This run uses the ASAP7 PDK with modified .lib files. The gates' delay, capacitance and power values were changed, so the results differ from those of the original ASAP7. The other PDK files (.lef, .gds, wire RC) are unchanged.

[config.mk]
export PLATFORM = asap7
export DESIGN_NAME = nes_controller_responder
export DESIGN_NICKNAME = d
export VERILOG_FILES = /design/src/rtl/nes_controller_responder_pkg.sv /design/src/rtl/nes_sync_edge.sv /design/src/rtl/nes_controller_responder.sv
export SDC_FILE = /design/constraint.sdc
export NUM_CORES = 1
export LEC_CHECK = 0
export ABC_AREA = 1
export BC_NLDM_LIB_FILES = /design/modified/asap7sc7p5t_AO_RVT_FF_nldm_211120.lib /design/modified/asap7sc7p5t_INVBUF_RVT_FF_nldm_220122.lib /design/modified/asap7sc7p5t_OA_RVT_FF_nldm_211120.lib /design/modified/asap7sc7p5t_SIMPLE_RVT_FF_nldm_211120.lib /design/modified/asap7sc7p5t_SEQ_RVT_FF_nldm_220123.lib
export BUFFER_PORTS_ARGS = -buffer_cell BUFx2_ASAP7_75t_R
export CAP_MARGIN = 20
export CORE_ASPECT_RATIO = 1.2
export CORE_MARGIN = 1
export CORE_UTILIZATION = 60
export CORNER = BC
export CTS_CLUSTER_SIZE = 16
export DETAILED_ROUTE_END_ITERATION = 7
export HOLD_SLACK_MARGIN = 6.0
export PLACE_DENSITY = 0.85
export SKIP_LAST_GASP = 1
export SLEW_MARGIN = 25
export SYNTH_ARGS = -nofsm -noshare
export SYNTH_HDL_FRONTEND = slang
export SYNTH_HIERARCHICAL = 1
export SYNTH_MINIMUM_KEEP_SIZE = 0
export SYNTH_SLANG_ARGS = --single-unit
[constraint.sdc]
# times in ps, capacitances in fF
create_clock -name clk -period 390 [get_ports clk]
set_input_delay 39 -clock clk [delete_from_list [all_inputs] [get_ports clk]]
set_output_delay 39 -clock clk [all_outputs]
set_load 2 [all_outputs]
[src/rtl/nes_controller_responder_pkg.sv]
// ============================================================================
// Module : nes_controller_responder_pkg
// Brief  : Shared constants, state encoding and frame helper for the NES/SNES
//          pad responder. Macro NES_RESPONDER_SNES_EN selects the 16-bit frame.
// Rev    : 1.0  initial release
// ============================================================================
`default_nettype none

package nes_controller_responder_pkg;

`ifdef NES_RESPONDER_SNES_EN
  localparam int FRAME_BITS = 16;
  localparam int BTN_W      = 12;
  localparam int BTN_B      = 0;
  localparam int BTN_Y      = 1;
  localparam int BTN_SELECT = 2;
  localparam int BTN_START  = 3;
  localparam int BTN_UP     = 4;
  localparam int BTN_DOWN   = 5;
  localparam int BTN_LEFT   = 6;
  localparam int BTN_RIGHT  = 7;
  localparam int BTN_A      = 8;
  localparam int BTN_X      = 9;
  localparam int BTN_L      = 10;
  localparam int BTN_R      = 11;
`else
  localparam int FRAME_BITS = 8;
  localparam int BTN_W      = 8;
  localparam int BTN_A      = 0;
  localparam int BTN_B      = 1;
  localparam int BTN_SELECT = 2;
  localparam int BTN_START  = 3;
  localparam int BTN_UP     = 4;
  localparam int BTN_DOWN   = 5;
  localparam int BTN_LEFT   = 6;
  localparam int BTN_RIGHT  = 7;
`endif

  localparam int CNT_W = $clog2(FRAME_BITS) + 1;

  typedef enum logic [1:0] {
    ST_IDLE  = 2'd0,
    ST_LOAD  = 2'd1,
    ST_SHIFT = 2'd2,
    ST_DONE  = 2'd3
  } state_t;

  // Unused trailing frame bits (SNES ID nibble) load as released.
  function automatic logic [FRAME_BITS-1:0] load_frame(input logic [BTN_W-1:0] btn);
    logic [FRAME_BITS-1:0] f;
    f            = '0;
    f[BTN_W-1:0] = btn;
    return f;
  endfunction

endpackage

`default_nettype wire

[src/rtl/nes_sync_edge.sv]
// ============================================================================
// Module : nes_sync_edge
// Brief  : SYNC_STAGES flop synchroniser with rise/fall pulse detection.
// Rev    : 1.0  initial release
// ============================================================================
`default_nettype none

module nes_sync_edge #(
  parameter int SYNC_STAGES = 2
) (
  input  logic clk,
  input  logic rst_n,
  input  logic d,
  output logic level,
  output logic rise,
  output logic fall
);

  logic [SYNC_STAGES-1:0] sync_sr;
  logic                   level_d;

  always_ff @(posedge clk) begin
    if (!rst_n) begin
      sync_sr <= '0;
      level_d <= 1'b0;
    end else begin
      sync_sr <= {sync_sr[SYNC_STAGES-2:0], d};
      level_d <= sync_sr[SYNC_STAGES-1];
    end
  end

  assign level = sync_sr[SYNC_STAGES-1];
  assign rise  = level & ~level_d;
  assign fall  = ~level & level_d;

endmodule

`default_nettype wire

[src/rtl/nes_controller_responder.sv]
// ============================================================================
// Module : nes_controller_responder
// Brief  : Device-side NES pad emulator; latches buttons on host latch and
//          shifts them out on nes_data per host clock. Macro
//          NES_RESPONDER_SNES_EN widens to a 12-button, 16-bit SNES frame.
// Rev    : 1.0  initial release
// ============================================================================
`default_nettype none

module nes_controller_responder
  import nes_controller_responder_pkg::*;
#(
  parameter int   SYNC_STAGES = 2,
  parameter logic DONE_LEVEL  = 1'b0
) (
  input  logic             clk,
  input  logic             rst_n,
  input  logic [BTN_W-1:0] buttons,
  input  logic             nes_latch,
  input  logic             nes_clk,
  output logic             nes_data,
  output logic             busy,
  output logic             read_done
);

  localparam logic [CNT_W-1:0] LAST_BIT = CNT_W'(FRAME_BITS - 1);

  logic l_s, l_rise, l_fall;
  logic c_s, c_rise, c_fall;
  logic unused_edges;

  nes_sync_edge #(.SYNC_STAGES(SYNC_STAGES)) u_latch_sync (
    .clk   (clk),
    .rst_n (rst_n),
    .d     (nes_latch),
    .level (l_s),
    .rise  (l_rise),
    .fall  (l_fall)
  );

  nes_sync_edge #(.SYNC_STAGES(SYNC_STAGES)) u_clk_sync (
    .clk   (clk),
    .rst_n (rst_n),
    .d     (nes_clk),
    .level (c_s),
    .rise  (c_rise),
    .fall  (c_fall)
  );

  assign unused_edges = ^{l_rise, c_s, c_fall};

  // Buttons share the latch's delay so the sampled vector lines up with l_s.
  logic [BTN_W-1:0] btn_sync [SYNC_STAGES];
  logic [BTN_W-1:0] buttons_s;

  always_ff @(posedge clk) begin
    if (!rst_n) begin
      for (int i = 0; i < SYNC_STAGES; i++) btn_sync[i] <= '0;
    end else begin
      btn_sync[0] <= buttons;
      for (int i = 1; i < SYNC_STAGES; i++) btn_sync[i] <= btn_sync[i-1];
    end
  end

  assign buttons_s = btn_sync[SYNC_STAGES-1];

  state_t                state;
  logic [FRAME_BITS-1:0] shift_reg;
  logic [CNT_W-1:0]      bit_cnt;

  always_ff @(posedge clk) begin
    if (!rst_n) begin
      state     <= ST_IDLE;
      shift_reg <= '0;
      bit_cnt   <= '0;
      nes_data  <= 1'b1;
      busy      <= 1'b0;
      read_done <= 1'b0;
    end else begin
      read_done <= 1'b0;
      // Latch wins over everything, including an in-flight frame.
      if (l_s) begin
        state     <= ST_LOAD;
        shift_reg <= load_frame(buttons_s);
        bit_cnt   <= '0;
        nes_data  <= ~buttons_s[0];
        busy      <= 1'b0;
      end else begin
        case (state)
          ST_IDLE: begin
            nes_data <= 1'b1;
            busy     <= 1'b0;
          end
          ST_LOAD: begin
            if (l_fall) begin
              state <= ST_SHIFT;
              busy  <= 1'b1;
            end
          end
          ST_SHIFT: begin
            if (c_rise) begin
              shift_reg <= {1'b0, shift_reg[FRAME_BITS-1:1]};
              bit_cnt   <= bit_cnt + 1'b1;
              if (bit_cnt == LAST_BIT) begin
                state     <= ST_DONE;
                read_done <= 1'b1;
                busy      <= 1'b0;
                nes_data  <= DONE_LEVEL;
              end else begin
                nes_data <= ~shift_reg[1];
              end
            end
          end
          ST_DONE: begin
            nes_data <= DONE_LEVEL;
          end
          default: state <= ST_IDLE;
        endcase
      end
    end
  end

endmodule

`default_nettype wire
[asap7_excerpts/config.mk]
# From asap7/config.mk (excerpt)
# A value set with ?= is a default, which the design's own settings replace.
export DONT_USE_CELLS          = *x1p*_ASAP7* *xp*_ASAP7*
export DONT_USE_CELLS          += SDF* ICG*
export IO_PLACER_H             ?= M4
export IO_PLACER_V             ?= M5
export MIN_ROUTING_LAYER       ?= M2
export MIN_CLK_ROUTING_LAYER   ?= M4
export MAX_ROUTING_LAYER       ?= M7
[asap7_excerpts/tech.lef]
# From asap7/lef/asap7_tech_1x_201209.lef (excerpt)
LAYER M1
  TYPE ROUTING ;
  DIRECTION VERTICAL ;
  PITCH 0.036 ;
  WIDTH 0.018 ;
END M1
LAYER M2
  TYPE ROUTING ;
  DIRECTION HORIZONTAL ;
  WIDTH 0.018 ;
  PITCH 0.045 0.036 ;
END M2
LAYER M3
  TYPE ROUTING ;
  DIRECTION VERTICAL ;
  PITCH 0.036 ;
  WIDTH 0.018 ;
END M3
LAYER M4
  TYPE ROUTING ;
  DIRECTION HORIZONTAL ;
  PITCH 0.048 ;
  WIDTH 0.024 ;
END M4
LAYER M5
  TYPE ROUTING ;
  DIRECTION VERTICAL ;
  PITCH 0.048 ;
  WIDTH 0.024 ;
END M5
LAYER M6
  TYPE ROUTING ;
  DIRECTION HORIZONTAL ;
  PITCH 0.064 ;
  WIDTH 0.032 ;
END M6
LAYER M7
  TYPE ROUTING ;
  DIRECTION VERTICAL ;
  PITCH 0.064 ;
  WIDTH 0.032 ;
  TYPE ROUTING ;
  DIRECTION VERTICAL ;
END M7
# From asap7/lef/asap7sc7p5t_28_R_1x_220121a.lef (excerpt)
SITE asap7sc7p5t
  CLASS CORE ;
  SIZE 0.054 BY 0.270 ;
END asap7sc7p5t
[asap7_excerpts/setRC.tcl]
# From asap7/setRC.tcl (excerpt)
# Resistance in kohm and capacitance in fF, per um of wire. Final timing uses extracted values instead.
set_layer_rc -layer M2 -resistance 4.62311E-02 -capacitance 1.84542E-01
set_layer_rc -layer M3 -resistance 3.63251E-02 -capacitance 1.53955E-01
set_layer_rc -layer M4 -resistance 2.03083E-02 -capacitance 1.89434E-01
set_layer_rc -layer M5 -resistance 1.93005E-02 -capacitance 1.71593E-01
set_layer_rc -layer M6 -resistance 1.18619E-02 -capacitance 1.76146E-01
set_layer_rc -layer M7 -resistance 1.25311E-02 -capacitance 1.47030E-01
set_wire_rc -signal -resistance 3.23151E-02 -capacitance 1.73323E-01
set_wire_rc -clock -resistance 5.13971E-02 -capacitance 1.44549E-01
[asap7_excerpts/modified/cells.lib]
/* modified .lib (not the original values) */
/* Excerpt of the modified library that the flow read. Cells: for some kinds of gate, the type with
   the most instances after synthesis of the first run. It also covers part of the worst setup path
   after layout of the first run. Some of that path's arcs have their delay table, with only the
   index points near the path's slews and loads. Of an arc's conditions, only those that set its
   delay on the path are kept. The other tables are samples, cut to their first index points. All
   files have the units and conditions of the first. Other cells, attributes and tables are omitted.
   */
/* /design/modified/asap7sc7p5t_AO_RVT_FF_nldm_211120.lib (modified) */
library (asap7sc7p5t_AO_RVT_FF_nldm_211120) {
  delay_model : table_lookup;
  capacitive_load_unit (1,ff);
  leakage_power_unit : "1pW";
  time_unit : "1ps";
  voltage_unit : "1V";
  nom_voltage : 0.77;
  lu_table_template (delay_template_7x7_x1) {
    variable_1 : input_net_transition;
    variable_2 : total_output_net_capacitance;
  }
  power_lut_template (power_template_7x7_x1) {
    variable_1 : input_transition_time;
    variable_2 : total_output_net_capacitance;
  }
  cell (AOI21x1_ASAP7_75t_R) {
    area : 0.11664;
    leakage_power () {
      value : 78.3688;
    }
    pin (Y) {
      direction : output;
      function : "(!A1 * !B) + (!A2 * !B)";
      timing () {
        related_pin : "B";
        timing_sense : negative_unate;
        timing_type : combinational;
        when : "(A1 * !A2)";
        cell_rise (delay_template_7x7_x1) {
          index_1 ("5, 10, 20");
          index_2 ("1.44, 2.88");
          values ( \
            "9.6597, 13.4936", \
            "11.1819, 14.9929", \
            "14.1318, 18.2394" \
          );
        }
      }
      internal_power () {
        related_pin : "B";
        when : "(!A1 * !A2)";
        rise_power (power_template_7x7_x1) {
          index_1 ("5, 10, 20");
          index_2 ("0.36, 0.72");
          values ( \
            "0.415744, 0.421865", \
            "0.408748, 0.412143", \
            "0.414181, 0.415396" \
          );
        }
      }
    }
    pin (A1) {
      direction : input;
      capacitance : 1.27698;
    }
    pin (A2) {
      direction : input;
      capacitance : 1.12246;
    }
    pin (B) {
      direction : input;
      capacitance : 1.27887;
    }
  }
  cell (AOI22x1_ASAP7_75t_R) {
    area : 0.1458;
    pin (Y) {
      direction : output;
      function : "(!A1 * !B1) + (!A1 * !B2) + (!A2 * !B1) + (!A2 * !B2)";
      timing () {
        related_pin : "A1";
        timing_sense : negative_unate;
        timing_type : combinational;
        when : "(A2 * !B1 * B2)";
        cell_rise (delay_template_7x7_x1) {
          index_1 ("40, 80");
          index_2 ("2.88, 5.76, 11.52");
          values ( \
            "25.3162, 33.766, 48.7331", \
            "33.1362, 44.2036, 61.6572" \
          );
        }
      }
    }
    pin (A1) {
      direction : input;
      capacitance : 1.23488;
    }
    pin (A2) {
      direction : input;
      capacitance : 1.37501;
    }
    pin (B1) {
      direction : input;
      capacitance : 1.13629;
    }
    pin (B2) {
      direction : input;
      capacitance : 1.28602;
    }
  }
}
/* /design/modified/asap7sc7p5t_INVBUF_RVT_FF_nldm_220122.lib (modified) */
library (asap7sc7p5t_INVBUF_RVT_FF_nldm_211120) {
  lu_table_template (delay_template_7x7_x1) {
    variable_1 : input_net_transition;
    variable_2 : total_output_net_capacitance;
  }
  cell (BUFx3_ASAP7_75t_R) {
    area : 0.08748;
    leakage_power () {
      value : 75.6697;
    }
    pin (Y) {
      direction : output;
      function : "A";
      timing () {
        related_pin : "A";
        timing_sense : positive_unate;
        timing_type : combinational;
        cell_rise (delay_template_7x7_x1) {
          index_1 ("5, 10, 20");
          index_2 ("1.44, 2.88, 5.76");
          values ( \
            "11.7151, 13.4034, 16.3302", \
            "13.2591, 14.9254, 17.841", \
            "15.9838, 17.67, 20.5983" \
          );
        }
      }
    }
    pin (A) {
      direction : input;
      capacitance : 0.873826;
    }
  }
  cell (INVx1_ASAP7_75t_R) {
    area : 0.04374;
    leakage_power () {
      value : 21.8529;
    }
    pin (Y) {
      direction : output;
      function : "!A";
    }
    pin (A) {
      direction : input;
      capacitance : 0.724739;
    }
  }
  cell (INVx4_ASAP7_75t_R) {
    area : 0.08748;
    pin (Y) {
      direction : output;
      function : "!A";
      timing () {
        related_pin : "A";
        timing_sense : negative_unate;
        timing_type : combinational;
        cell_rise (delay_template_7x7_x1) {
          index_1 ("40, 80, 160");
          index_2 ("5.76, 11.52");
          values ( \
            "16.2443, 22.9562", \
            "21.8808, 30.7884", \
            "29.7303, 41.7738" \
          );
        }
      }
    }
    pin (A) {
      direction : input;
      capacitance : 2.7489;
    }
  }
}
/* /design/modified/asap7sc7p5t_OA_RVT_FF_nldm_211120.lib (modified) */
library (asap7sc7p5t_OA_RVT_FF_nldm_211120) {
  lu_table_template (delay_template_7x7_x1) {
    variable_1 : input_net_transition;
    variable_2 : total_output_net_capacitance;
  }
  cell (OA21x2_ASAP7_75t_R) {
    area : 0.10206;
    leakage_power () {
      value : 53.2769;
    }
    pin (Y) {
      direction : output;
      function : "(A1 * B) + (A2 * B)";
      timing () {
        related_pin : "A1";
        timing_sense : positive_unate;
        timing_type : combinational;
        cell_rise (delay_template_7x7_x1) {
          index_1 ("10, 20, 40");
          index_2 ("1.44, 2.88");
          values ( \
            "22.2584, 25.5528", \
            "25.9053, 29.1657", \
            "31.2503, 34.5924" \
          );
        }
      }
    }
    pin (A1) {
      direction : input;
      capacitance : 0.729661;
    }
    pin (A2) {
      direction : input;
      capacitance : 0.765218;
    }
    pin (B) {
      direction : input;
      capacitance : 0.750859;
    }
  }
}
/* /design/modified/asap7sc7p5t_SIMPLE_RVT_FF_nldm_211120.lib (modified) */
library (asap7sc7p5t_SIMPLE_RVT_FF_nldm_250407) {
  lu_table_template (delay_template_7x7) {
    variable_1 : input_net_transition;
    variable_2 : total_output_net_capacitance;
  }
  power_lut_template (power_template_7x7) {
    variable_1 : input_transition_time;
    variable_2 : total_output_net_capacitance;
  }
  cell (AND2x2_ASAP7_75t_R) {
    area : 0.08748;
    cell_leakage_power : 63.9726;
    leakage_power () {
      value : 63.9726;
    }
    pin (Y) {
      direction : output;
      function : "(A * B)";
      timing () {
        related_pin : "A";
        timing_sense : positive_unate;
        timing_type : combinational;
        cell_rise (delay_template_7x7) {
          index_1 ("5, 10, 20");
          index_2 ("1.44, 2.88");
          values ( \
            "17.0054, 19.9172", \
            "18.1404, 21.0495", \
            "20.1661, 23.0906" \
          );
        }
      }
    }
    pin (A) {
      direction : input;
      capacitance : 0.62208;
    }
    pin (B) {
      direction : input;
      capacitance : 0.634712;
    }
  }
  cell (NAND2x1_ASAP7_75t_R) {
    area : 0.08748;
    cell_leakage_power : 66.4507;
    leakage_power () {
      value : 66.4507;
    }
    pin (Y) {
      direction : output;
      function : "(!A) + (!B)";
      timing () {
        related_pin : "A";
        timing_sense : negative_unate;
        timing_type : combinational;
        cell_rise (delay_template_7x7) {
          index_1 ("5, 10");
          index_2 ("0.72, 1.44, 2.88");
          values ( \
            "10.7018, 13.4649, 18.836", \
            "12.9637, 15.7433, 21.151" \
          );
        }
      }
    }
    pin (A) {
      direction : input;
      capacitance : 1.30557;
    }
    pin (B) {
      direction : input;
      capacitance : 1.30747;
    }
  }
  cell (NOR2x1_ASAP7_75t_R) {
    area : 0.08748;
    cell_leakage_power : 40.8269;
    leakage_power () {
      value : 40.8269;
    }
    pin (Y) {
      direction : output;
      function : "(!A * !B)";
      internal_power () {
        related_pin : "B";
        rise_power (power_template_7x7) {
          index_1 ("5, 10");
          index_2 ("0.72, 1.44");
          values ( \
            "0.454566, 0.465071", \
            "0.442886, 0.451598" \
          );
        }
      }
    }
    pin (A) {
      direction : input;
      capacitance : 1.34001;
    }
    pin (B) {
      direction : input;
      capacitance : 1.35815;
    }
  }
  cell (NOR2x2_ASAP7_75t_R) {
    area : 0.1458;
    pin (Y) {
      direction : output;
      function : "(!A * !B)";
      timing () {
        related_pin : "B";
        timing_sense : negative_unate;
        timing_type : combinational;
        cell_fall (delay_template_7x7) {
          index_1 ("10, 20, 40, 80");
          index_2 ("5.76, 11.52");
          values ( \
            "16.5253, 25.4085", \
            "20.4708, 29.4827", \
            "26.1728, 37.3407", \
            "33.8299, 48.5654" \
          );
        }
      }
    }
    pin (A) {
      direction : input;
      capacitance : 2.59322;
    }
    pin (B) {
      direction : input;
      capacitance : 2.73869;
    }
  }
  cell (OR2x2_ASAP7_75t_R) {
    area : 0.08748;
    cell_leakage_power : 79.0313;
    leakage_power () {
      value : 79.0313;
    }
    pin (Y) {
      direction : output;
      function : "(A) + (B)";
      timing () {
        related_pin : "A";
        timing_sense : positive_unate;
        timing_type : combinational;
        cell_rise (delay_template_7x7) {
          index_1 ("5, 10");
          index_2 ("1.44, 2.88");
          values ( \
            "21.9969, 25.6241", \
            "24.4004, 28.0181" \
          );
        }
      }
    }
    pin (A) {
      direction : input;
      capacitance : 0.711908;
    }
    pin (B) {
      direction : input;
      capacitance : 0.709332;
    }
  }
}
/* /design/modified/asap7sc7p5t_SEQ_RVT_FF_nldm_220123.lib (modified) */
library (asap7sc7p5t_SEQ_RVT_FF_nldm_220123) {
  lu_table_template (delay_template_7x7) {
    variable_1 : input_net_transition;
    variable_2 : total_output_net_capacitance;
  }
  power_lut_template (passive_power_template_7x1) {
    variable_1 : input_transition_time;
  }
  cell (DFFHQNx1_ASAP7_75t_R) {
    area : 0.2916;
    leakage_power () {
      value : 78.363;
    }
    pin (QN) {
      direction : output;
      function : "IQN";
      timing () {
        related_pin : "CLK";
        timing_sense : non_unate;
        timing_type : rising_edge;
        cell_fall (delay_template_7x7) {
          index_1 ("20, 40");
          index_2 ("2.88, 5.76, 11.52");
          values ( \
            "54.9659, 65.6002, 83.352", \
            "59.6698, 70.3038, 88.0432" \
          );
        }
      }
    }
    pin (CLK) {
      direction : input;
      capacitance : 0.605532;
      internal_power () {
        when : "(!D * !QN)";
        fall_power (passive_power_template_7x1) {
          index_1 ("5, 10");
          values ( \
            "0.905123, 0.897817" \
          );
        }
      }
    }
    pin (D) {
      direction : input;
      capacitance : 0.720766;
    }
    ff (IQN,IQNN) {
      clocked_on : "CLK";
      next_state : "!D";
    }
  }
}
The following results are with the modified .lib, not the original.
# --- After elaboration in Yosys (flattened, before gate mapping) ---
# Memory sizes are Yosys's and may differ from the RTL's.
# Cells that the tools add are included.
word_totals:
  regBits: 23
  latch_bits: 0
  mem_bits_rw: 16
  mem_bits_ro: 0
  inputBits: 12
  out_inout_bits: 3
  wordCells: 70
  memories: 1
mem_list:
  columns: ["memory", "words", "word_bits", "read_ports", "rd_clocked_by_memory_dff", "write_ports", "line", "rtl"]
  rows:
  - ["btn_sync", 2, 8, 2, 0, 2, "nes_controller_responder.sv:53", "logic [BTN_W-1:0] btn_sync [SYNC_STAGES];"]
classes:
  n_addsub: 1
  n_mul: 0
  n_div: 0
  order_cmp: 0
  eq_ne: 10
  shifts: 0
  muxes: 21
  bitwise_logic: 11
  reduce_logical: 15
op_table:
  columns: ["cell", "n"]
  rows:
  - ["two-way mux 8 bit", 5]
  - ["AND reduction 4 bit", 3]
  - ["two-way mux 1 bit", 10]
  - ["!= test 3 x 2 -> 1 bit (second input constant)", 3]
  - ["NOT 1 bit", 7]
  - ["two-way mux 2 bit", 3]
  - ["!= test 2 bit (second input constant)", 3]
  - ["one-hot mux 1 bit (3 select lines)", 2]
  - ["AND reduction 2 bit", 3]
  - ["nonzero test 2 bit", 3]
  - ["nonzero test 3 bit", 2]
  - ["adder 4 x 1 -> 4 bit (second input constant)", 1]
  - ["equality test 2 bit (second input constant)", 2]
  - ["equality test 4 x 3 -> 1 bit (second input constant)", 1]
  - ["one-hot mux 2 bit (2 select lines)", 1]
  - ["nonzero test 4 bit", 1]
  - ["OR reduction 4 bit", 1]
  - ["bitwise AND 1 bit", 2]
  - ["equality test 2 x 1 -> 1 bit (second input constant)", 1]
  - ["zero test 2 bit", 1]
  - ["OR 1 bit", 2]
  - ["OR reduction 2 bit", 1]

# --- Longest topological paths before layout ---
# Gate-level depths: netlist of the first run.
logic_depth:
  ltp_word: 5
  ltp_mapped: 8
  depth_no_buf: 8

# --- By module ---
# Netlist of the first run, hierarchy kept.
modules_own_cells:
  columns: ["module", "n_inst", "cells_per_inst", "area_each_um2", "seq_area_each_um2"]
  rows:
  - ["nes_controller_responder", 1, 141, 19.508, 9.331]
  - ["nes_sync_edge", 2, 11, 1.560, 0.875]

# --- Least setup slack after synthesis of the first run ---
# Ideal clock, no wire load.
synth_path:
  kind: "register to register"
  start: "register u_clk_sync.sync_sr[1]"
  end: "register shift_reg[3]"
  setup_time_ps: 16.3
  arrival_time_ps: 194.9
  required_ps: 373.7
  path_slack_ps: 178.8
  path_stages_with_launch: 7
  n_path_buf: 0
  synth_period_minus_slack_ps: 211.2
  cell_sequence: "DFFHQNx1 NOR2x1 AND3x4 NOR2x2 INVx2 OA21x2 AOI21x1"
synth_via:
  elab_chain_cells: 3
synth_lines:
  columns: ["element", "line", "rtl"]
  rows:
  - ["start, declared", "nes_sync_edge.sv:19", "logic [SYNC_STAGES-1:0] sync_sr;"]
  - ["start signal, assigned", "nes_sync_edge.sv:27", "sync_sr <= {sync_sr[SYNC_STAGES-2:0], d};"]
  - ["bitwise AND 1 bit", "nes_sync_edge.sv:33", "assign rise = level & ~level_d;"]
  - ["named net c_rise", "nes_controller_responder.sv:29", "logic c_s, c_rise, c_fall;"]
  - ["nonzero test 2 bit (no source line)", null, null]
  - ["AND reduction 2 bit (no source line)", null, null]
  - ["end signal, assigned", "nes_controller_responder.sv:84", "shift_reg <= load_frame(buttons_s);"]
  - ["end signal, assigned", "nes_controller_responder.sv:102", "shift_reg <= {1'b0, shift_reg[FRAME_BITS-1:1]};"]
  - ["end, declared", "nes_controller_responder.sv:68", "logic [FRAME_BITS-1:0] shift_reg;"]
# The timed path passes the listed nets, and every way through them passes these cells.
# A chain may end at the register's enable or synchronous reset.

# --- Worst setup path in the final report of the first run ---
layout_path:
  start: "register state[0]"
  end: "register state[1]"
layout_via:
  elab_chain_cells: 3
  word_cells_on_any_way: 8
  classes_between: "5 x eq/ne; 1 x mux; 2 x reduce/logical"
layout_lines:
  columns: ["element", "line", "rtl"]
  rows:
  - ["start, declared", "nes_controller_responder.sv:67", "state_t state;"]
  - ["start signal, assigned", "nes_controller_responder.sv:73", "state <= ST_IDLE;"]
  - ["start signal, assigned", "nes_controller_responder.sv:83", "state <= ST_LOAD;"]
  - ["start signal, assigned", "nes_controller_responder.sv:96", "state <= ST_SHIFT;"]
  - ["equality test 2 bit / equality test 2 x 1 -> 1 bit (equally long branches)", "nes_controller_responder.sv:89", "case (state)"]
  - ["!= test 2 bit (no source line) / nonzero test 2 bit (equally long branches)", null, null]
  - ["AND reduction 4 bit (no source line)", null, null]
# Several ways; a longest one is shown, not always the timed one.

# --- The excerpt's cells in the synthesized netlist of the first run ---
synth_cell_usage:
  columns: ["lib_cell", "n", "area_um2"]
  rows:
  - ["DFFHQNx1", 38, 11.081]
  - ["NOR2x1", 22, 1.925]
  - ["INVx1", 21, 0.919]
  - ["AOI21x1", 13, 1.516]
  - ["AND2x2", 11, 0.962]
  - ["OA21x2", 8, 0.816]
  - ["NAND2x1", 5, 0.437]
  - ["NOR2x2", 4, 0.583]
  - ["INVx4", 4, 0.350]
  - ["OR2x2", 4, 0.350]
  - ["AOI22x1", 3, 0.437]
  - ["BUFx3", 2, 0.175]
  - ["other types (13)", 28, 3.076]
  - ["all cells", 163, 22.628]

# --- Worst setup path after layout of the first run, arc by arc ---
# Extracted parasitics: loads include the wires, and delays are computed at the effective capacitance, not at the whole load.
layout_path_start:
  kind: "register to register"
  launch_clk_at_ps: 42.7
layout_path_arcs:
  columns: ["lib_cell", "pins", "edges", "input_wire_delay_ps", "in_slew_ps", "fanout", "load_fF", "cell_delay_ps"]
  rows:
  - ["DFFHQNx1", "CLK to QN", "rise to fall", 0.0, 32.2, 5, 7.92, 74.8]
  - ["INVx4", "A to Y", "fall to rise", 0.5, 60.6, 6, 7.03, 20.8]
  - ["NOR2x2", "B to Y", "rise to fall", 0.2, 26.3, 7, 8.98, 27.2]
  - ["AOI22x1", "A1 to Y", "fall to rise", 0.8, 53.1, 3, 4.19, 32.0]
  - ["INVx2", "A to Y", "rise to fall", 0.3, 41.4, 1, 1.40, 9.4]
  - ["AOI21x1", "B to Y", "fall to rise", 0.1, 12.3, 2, 1.98, 13.3]
  - ["OA21x2", "A1 to Y", "rise to rise", 0.1, 19.6, 1, 0.93, 24.6]
layout_capture:
  arrival_time_ps: 247.0
  required_ps: 423.1
  path_slack_ps: 176.1

The following results are with the modified .lib, not the original.
==> flow_summary.json, run 1 <==
{
  "final_cell_area_sq_um": 26.1,
  "finalClockSkew_ps": 4.07,
  "slowest_stage": "DFFHQNx1",
  "grt_overflow": 0,
  "maxCapViolCount": 0,
  "tightestPinTransition_ps": 69.6,
  "hold_start": "buttons[2]",
  "postRouteWirelength_um": 301,
  "drc": 0,
  "hold_path_depth": 3,
  "reg2reg_to": "state[1]",
  "port-buffer-count": 14,
  "grt_pass1_wl_um": 531,
  "crit_path_end_kind": "flip-flop",
  "core_sq_um": 35.7,
  "slew_viol_final": 0,
  "cts.sinks": 38,
  "ant_nets": 0,
  "post-dp-hpwl_um": 230,
  "dieArea_sq_um": 65.6,
  "cp.required_ps": 423,
  "clk_path_buf_depth": 2,
  "postSynthCellCount": 159,
  "htree_levels": 2,
  "placed_cell_area_sq_um": 24.3,
  "post-route-period-util_pct": 54.8,
  "hold_end": "btn_sync[0][2]",
  "crit_chain": "INVx4 > NOR2x2 > AOI22x1 > INVx2 > AOI21x1 > OA21x2",
  "clock.fmax_mhz": 4680,
  "wl_m2_um": 101,
  "start_util_pct": 62.4,
  "drtIter0Drc": 32,
  "via_per_inst": 5.45,
  "numCtsBuffers": 5,
  "route.m3.wl_um": 166,
  "routedWlPerCell_um": 1.28,
  "grt_pass1_vias": 1288,
  "critPathKind": "reg -> reg",
  "cts_tree": "built",
  "fin_nets": 198,
  "min_period_ps": 214,
  "largest_register_ffs": 16,
  "cp_num_buf_inv": 2,
  "drive_gt1_share_pct": 36.9,
  "grt_max_degree": 19,
  "place_congestion": 0.484,
  "rows": 24,
  "hold_viol": 0,
  "peakVddDrop_mv": 8.05,
  "ioPinCount": 15,
  "die_width_um": 7.56,
  "status": "complete, no violations",
  "netlist_area_sq_um": 22.3,
  "first_pass_iters": 2,
  "setup_viol": 0,
  "num_vias": 1281,
  "start_kind": "flip-flop",
  "path_clk_slew_ps": 32,
  "syn_to_final_growth_pct": 17.3,
  "syn-num-nets": 171,
  "m4_wirelength_um": 23,
  "fillers": 171,
  "cp_slowest_stage_delay_ps": 75,
  "clk_latency_ps": 43,
  "hp-class": "in -> reg",
  "n_antenna_cell": 0,
  "rrSetupSlack_ps": 176,
  "p_total_uw": 358,
  "rr_worst_depth": 6,
  "ys.warnings.count": 34,
  "grt.total_usage_pct": 6.28,
  "arrival_ps": 247,
  "p_leak_uw": 0.0101,
  "setup_tns_ps": 0,
  "ctsRootBufferMaster": "BUFx2",
  "slew_headroom_pct": 78.2,
  "pwr_density_cell_nw_per_um2": 13700,
  "dieHeight_um": 8.67,
  "fin_ws_ps": 176,
  "rr_startpoint": "state[0]",
  "dp_slack_ps": 177,
  "worstPathMaxFanout": 7,
  "path_delay_family": "flip-flops",
  "rsz0062_at_grt": "no",
  "avgSynthCellArea_sq_um": 0.140
}
==> repair_timing <==
action / 4_1_cts / 5_1_grt
hold endpoints to repair: 10 / 0
resized for setup: 0 / 0
setup buffers: 0 / 0
hold buffers: 10 / 0
==> metal layers <==
layer	GRT usage [%]	share of wire [%]	vias up
M7	0	0	-
M6	0	0	0
M5	2.50	3.3	0
M4	3.24	7.6	10
M3	13.6	55	37
M2	11.0	34	678
M1	-	-	556
==> worst min-delay path, cell delays in order <==
cell	delay, ps
BUFx2	11
BUFx2	12
AND2x2	15
==> worst max-delay path by stage <==
stage          startpoint       end  slack (ps)  cells past startpoint
6_report         state[0]  state[1]         176                      6
5_1_grt          state[0]  state[1]         168                      6
4_1_cts          state[0]  state[1]         175                      6
3_5_place_dp     state[0]  state[1]         177                      6
3_3_place_gp     state[1]  state[1]         184                      6
2_1_floorplan    state[1]  state[1]         189                      6
==> through the flow <==
step | util, % | hold slack, ps | std cells
after floorplan | - | 39.7 | 159
after global placement | 68.1 | 43.4 | 217
after detailed placement | 68.1 | 43.9 | 217
after CTS | 73.2 | 15.4 | 235
after global routing | 73.2 | 13.9 | 235
final | 73.2 | 15.9 | 235
==> cell usage in the layout, fill, tap and decap left out, drive strengths merged <==
master and n:
AND2 11, AND3 6, AND4 1, AO21 5, AO31 1, AOI21 13
AOI211 2, AOI22 3, BUF 31, DFFHQN 38, INV 29, NAND2 5
NAND3 1, NOR2 24, OA21 8, OAI21 2, OR2 4, OR5 3
==> final cells by class <==
type	instances	area, sq um	area share, %
sequential	38	11.1	42.4
multi-input combinational	89	9.32	35.7
timing repair buffer	24	1.75	6.70
inverter	28	1.47	5.64
tap	48	1.40	5.36
clock buffer	7	1.01	3.85
clock inverter	1	0.0875	0.335
==> where the power goes <==
group | internal (uW) | switching [uW] | leakage, uW | total [uW]
sequential | 187 | 4.00 | 0.00320 | 191
combinational | 12.1 | 15.8 | 0.00632 | 27.9
clock | 77.6 | 61.8 | 0.000548 | 139
Power figures use the tool's default switching activity.
==> run 2: changes to the inputs <==
--- a/config.mk
+++ b/config.mk
@@ -5,18 +5,18 @@
 export SDC_FILE = /design/constraint.sdc
 export NUM_CORES = 1
 export LEC_CHECK = 0
-export ABC_AREA = 1
+export ABC_AREA = 0
 export BC_NLDM_LIB_FILES = /design/modified/asap7sc7p5t_AO_RVT_FF_nldm_211120.lib /design/modified/asap7sc7p5t_INVBUF_RVT_FF_nldm_220122.lib /design/modified/asap7sc7p5t_OA_RVT_FF_nldm_211120.lib /design/modified/asap7sc7p5t_SIMPLE_RVT_FF_nldm_211120.lib /design/modified/asap7sc7p5t_SEQ_RVT_FF_nldm_220123.lib
 export BUFFER_PORTS_ARGS = -buffer_cell BUFx2_ASAP7_75t_R
 export CAP_MARGIN = 20
 export CORE_ASPECT_RATIO = 1.2
 export CORE_MARGIN = 1
-export CORE_UTILIZATION = 60
+export CORE_UTILIZATION = 57
 export CORNER = BC
 export CTS_CLUSTER_SIZE = 16
 export DETAILED_ROUTE_END_ITERATION = 7
 export HOLD_SLACK_MARGIN = 6.0
-export PLACE_DENSITY = 0.85
+export PLACE_DENSITY = 0.82
 export SKIP_LAST_GASP = 1
 export SLEW_MARGIN = 25
 export SYNTH_ARGS = -nofsm -noshare
==> constraint.sdc (replaced) <==
# times in ps, capacitances in fF
create_clock -name clk -period 210 [get_ports clk]
set_input_delay 21 -clock clk [delete_from_list [all_inputs] [get_ports clk]]
set_output_delay 21 -clock clk [all_outputs]
set_load 2 [all_outputs]
The following results are with the modified .lib, not the original.
==> flow_summary.json, run 2 <==
{
  "die_width_um": 7.47,
  "maxCapViolCount": 0,
  "p_leak_uw": 0.0104,
  "postSynthCellCount": 140,
  "cts.sinks": 38,
  "dp_slack_ps": 2.37,
  "final_cell_mix": "41 x BUFx2, 38 x DFFHQNx1, 18 x AND2x2",
  "start_kind": "flip-flop",
  "status": "complete, no violations",
  "core_sq_um": 35.0,
  "grt.total_usage_pct": 5.95,
  "arrival_ps": 238,
  "ys.warnings.count": 34,
  "port-buffer-count": 14,
  "hold_slack_ps": 9.95,
  "netlist_area_sq_um": 20.5,
  "fin_cells": 238,
  "m4_wirelength_um": 26,
  "syn-num-nets": 152,
  "slew_viol_final": 0,
  "cp.required_ps": 242,
  "drive_gt1_share_pct": 47.4,
  "ant_nets": 0,
  "tightestPinTransition_ps": 84.7,
  "htree_levels": 2,
  "via_per_inst": 5.37,
  "largest_register_ffs": 16,
  "placedCellCount": 206,
  "grt_max_degree": 19,
  "avgSynthCellArea_sq_um": 0.146,
  "routedWlPerCell_um": 1.21,
  "num_vias": 1279,
  "dieHeight_um": 8.56,
  "post-dp-hpwl_um": 195,
  "ioPinCount": 15,
  "grt_pass1_wl_um": 510,
  "slew_headroom_pct": 73.5,
  "final_common_cell": "BUFx2",
  "peakVddDrop_mv": 9.59,
  "postRouteWirelength_um": 287,
  "setup_viol": 0,
  "hold_viol": 0,
  "rows": 24,
  "post-route-period-util_pct": 98.0,
  "finalClockSkew_ps": 4.26,
  "numCtsBuffers": 5,
  "ctsRootBufferMaster": "BUFx2",
  "crit_path_end_kind": "flip-flop",
  "grt_overflow": 0,
  "clk_path_buf_depth": 2,
  "wl_m2_um": 99,
  "fillers": 170,
  "utilization_pct": 73.4,
  "n_antenna_cell": 0,
  "dieArea_sq_um": 64.0,
  "start_util_pct": 58.5,
  "worstPathMaxFanout": 5,
  "register_area_sq_um": 11.1,
  "fin_ws_ps": 4.14,
  "clk_latency_ps": 43,
  "drc": 0,
  "critPathKind": "reg -> reg",
  "path_clk_slew_ps": 31,
  "cts_tree": "built",
  "syn_to_final_growth_pct": 25.5,
  "hp-class": "in -> reg",
  "drtIter0Drc": 36,
  "min_period_ps": 206,
  "multi_input_area_sq_um": 8.02,
  "clock.fmax_mhz": 4860,
  "route.m3.wl_um": 154,
  "place_congestion": 0.490,
  "fin_nets": 201,
  "pwr_density_cell_nw_per_um2": 22300,
  "first_pass_iters": 3,
  "grt_pass1_vias": 1298
}
run 2: where the power goes:
part           switching, uW  total, uW  internal (uW)
logic                   19.9       44.3           24.4
registers               4.55        350            345
clock network            108        178           69.5
total                    133        572            439
run 2: area by class of cell:
cell class	count	share of cell area (%)
Clock buffer	6	2.10
Tap cell	48	5.45
Inverter	15	3.23
Sequential cell	38	43.1
Clock inverter	2	0.681
Timing Repair Buffer	47	14.2
Multi-Input combinational cell	82	31.2
run 2: what timing repair did:
action | 4_1_cts | 5_1_grt
gates resized for setup | 0 | 1
hold buffers | 21 | 0
setup endpoints to repair | 0 | 3
endpoints found under the hold margin | 13 | 0
setup buffers | 0 | 2
run 2: through the flow:
stage	setup TNS, ps	total power (uW)	instance area, sq um
6_report	0	572	25.7
5_1_grt	-1.46	584	25.7
4_1_cts	0	572	25.4
3_5_place_dp	0	395	23.2
3_3_place_gp	0	394	23.2
2_1_floorplan	0	384	20.5
run 2: worst paths after layout:
| kind | startpoint | end | slack, ps | depth (start not counted) |
|---|---|---|---|---|
| max reg2reg | u_clk_sync/sync_sr[1] | bit_cnt[1] | 4 | 7 |
| min reg2reg | btn_sync[0][1] | btn_sync[0][9] | 43 | 1 |
| min | rst_n | shift_reg[1] | 10 | 3 |
| max | u_clk_sync/sync_sr[1] | bit_cnt[1] | 4 | 7 |
run 2: critical path, stage by stage (launching register included):
cell and delay [ps]:
DFFHQNx1 57, INVx4 10, AND2x4 18, INVx2 7
OR3x1 42, BUFx6f 23, OAI21x1 11, OA211x2 26
run 2: per-layer routing:
metal / part of all wire [%] / track usage [%] / vias up
M7: 0 / 0 / -
M6: 0 / 0 / 0
M5: 2.1 / 2.29 / 0
M4: 9.1 / 3.04 / 12
M3: 54 / 12.5 / 59
M2: 34 / 11.0 / 658
M1: - / - / 550
==> run 3: changes to the inputs <==
--- a/config.mk
+++ b/config.mk
@@ -8,7 +8,6 @@
 export ABC_AREA = 0
 export BC_NLDM_LIB_FILES = /design/modified/asap7sc7p5t_AO_RVT_FF_nldm_211120.lib /design/modified/asap7sc7p5t_INVBUF_RVT_FF_nldm_220122.lib /design/modified/asap7sc7p5t_OA_RVT_FF_nldm_211120.lib /design/modified/asap7sc7p5t_SIMPLE_RVT_FF_nldm_211120.lib /design/modified/asap7sc7p5t_SEQ_RVT_FF_nldm_220123.lib
 export BUFFER_PORTS_ARGS = -buffer_cell BUFx2_ASAP7_75t_R
-export CAP_MARGIN = 20
 export CORE_ASPECT_RATIO = 1.2
 export CORE_MARGIN = 1
 export CORE_UTILIZATION = 57
@@ -16,7 +15,7 @@
 export CTS_CLUSTER_SIZE = 16
 export DETAILED_ROUTE_END_ITERATION = 7
 export HOLD_SLACK_MARGIN = 6.0
-export PLACE_DENSITY = 0.82
+export PLACE_DENSITY = 0.79
 export SKIP_LAST_GASP = 1
 export SLEW_MARGIN = 25
 export SYNTH_ARGS = -nofsm -noshare
The following results are with the modified .lib, not the original.
==> flow_summary.json, run 3 (same netlist as run 2, synthesis figures left out) <==
{
  "post-route-period-util_pct": 95.7,
  "hp-class": "in -> reg",
  "grt_pass1_vias": 1264,
  "cp.required_ps": 242,
  "final_cell_mix": "41 x BUFx2, 38 x DFFHQNx1, 18 x AND2x2",
  "htree_levels": 2,
  "ctsRootBufferMaster": "BUFx2",
  "rr_worst_depth": 7,
  "maxCapViolCount": 0,
  "cts_tree": "built",
  "hold_start": "buttons[4]",
  "placed_cell_area_sq_um": 23.2,
  "grt_overflow": 0,
  "start_kind": "flip-flop",
  "postRouteWirelength_um": 286,
  "port-buffer-count": 14,
  "num_vias": 1271,
  "grt_pass1_wl_um": 499,
  "clk_path_buf_depth": 2,
  "n_antenna_cell": 0,
  "final_common_cell": "BUFx2",
  "ant_nets": 0,
  "numCtsBuffers": 5,
  "drive_gt1_share_pct": 47.9,
  "gr-usage-m2_pct": 10.6,
  "cts.sinks": 38,
  "final_cell_area_sq_um": 25.7,
  "worstPathMaxFanout": 5,
  "core_sq_um": 35.0,
  "largest_register_ffs": 16,
  "reg2reg_to": "bit_cnt[1]",
  "clk_latency_ps": 43,
  "die_width_um": 7.47,
  "pwr_density_cell_nw_per_um2": 22300,
  "arrival_ps": 233,
  "routedWlPerCell_um": 1.20,
  "rr_startpoint": "u_clk_sync/sync_sr[1]",
  "min_period_ps": 201,
  "finalClockSkew_ps": 4.44,
  "path_clk_slew_ps": 30,
  "slew_viol_final": 0,
  "via_per_inst": 5.34,
  "hold_slack_ps": 12.0,
  "hold_path_depth": 4,
  "peakVddDrop_mv": 7.74,
  "utilization_pct": 73.5,
  "setup_viol": 0,
  "first_pass_iters": 2,
  "place_congestion": 0.489,
  "hold_end": "btn_sync[0][4]",
  "post-dp-hpwl_um": 188,
  "drtIter0Drc": 38,
  "grt_busiest_layer": "M3",
  "rrSetupSlack_ps": 9,
  "grt.m3_usage_pct": 12.6,
  "setup_tns_ps": 0,
  "rsz0062_at_grt": "no",
  "rows": 24,
  "syn_to_final_growth_pct": 25.6,
  "use_m4_pct": 3.16,
  "tightestPinTransition_ps": 83.9,
  "dieHeight_um": 8.56,
  "grt_max_degree": 23,
  "fin_nets": 201,
  "slew_headroom_pct": 73.8,
  "critPathKind": "reg -> reg",
  "crit_path_end_kind": "flip-flop",
  "hold_viol": 0,
  "clock.fmax_mhz": 4980,
  "ioPinCount": 15,
  "p_leak_uw": 0.0104,
  "start_util_pct": 58.5,
  "drc": 0,
  "status": "complete, no violations",
  "dieArea_sq_um": 64.0,
  "grt.total_usage_pct": 5.96
}
## run 3: cell count changes in the layout (fill, tap and decap cells not counted)
cell / before / now
OR3x2: 0 / 1
OR3x1: 4 / 3
## run 3: stage by stage
stage          instances  power [uW]  setup slack, ps
2_1_floorplan        140         384            0.473
3_3_place_gp         206         394             5.15
3_5_place_dp         206         395             2.81
4_1_cts              236         572             2.74
5_1_grt              238         581             3.21
6_report             238         572             9.07
## run 3: worst max-delay path, cell delays in order (launching register included)
cell,delay [ps]
DFFHQNx1,57
INVx4,10
AND2x4,18
INVx2,7
OR3x2,42
BUFx6f,20
OAI21x1,11
OA211x2,26
## run 3: power breakdown
| group | total (uW) | switching [uW] | internal (uW) |
|---|---|---|---|
| clock | 179 | 109 | 69.6 |
| combinational | 43.5 | 19.1 | 24.4 |
| sequential | 350 | 5.18 | 345 |
| total | 572 | 133 | 439 |
## run 3: worst max path at each step
stage / from / end / slack [ps] / depth (start not counted)
global route: u_clk_sync/sync_sr[1] / bit_cnt[1] / 3 / 7
floorplan: u_clk_sync/sync_sr[1] / bit_cnt[3] / 0.5 / 7
global placement: u_clk_sync/sync_sr[1] / bit_cnt[1] / 5 / 7
finish: u_clk_sync/sync_sr[1] / bit_cnt[1] / 9 / 7
detailed placement: u_clk_sync/sync_sr[1] / bit_cnt[1] / 3 / 7
CTS: u_clk_sync/sync_sr[1] / bit_cnt[1] / 3 / 7
## run 3: layout make-up
type | count | area, sq um
clock buffers | 6 | 0.539
multi-input cells | 82 | 8.03
inverters | 15 | 0.831
clock inverters | 2 | 0.175
repair buffers | 47 | 3.65
well taps | 48 | 1.40
flip-flops and latches | 38 | 11.1
fillers | 156 | 9.29
## run 3: layer usage
metal	part of all wire, %	wire length (um)	vias up
M1	-	-	550
M6	0	0	0
M5	3.1	9	0
M7	0	0	-
M2	35	100	663
M3	54	155	47
M4	7.0	20	11
## run 3: timing repair
action	CTS	global route
gates resized for setup	0	3
hold endpoints to repair	11	0
hold buffers	22	0
setup buffers	0	1
setup endpoints to repair	0	2
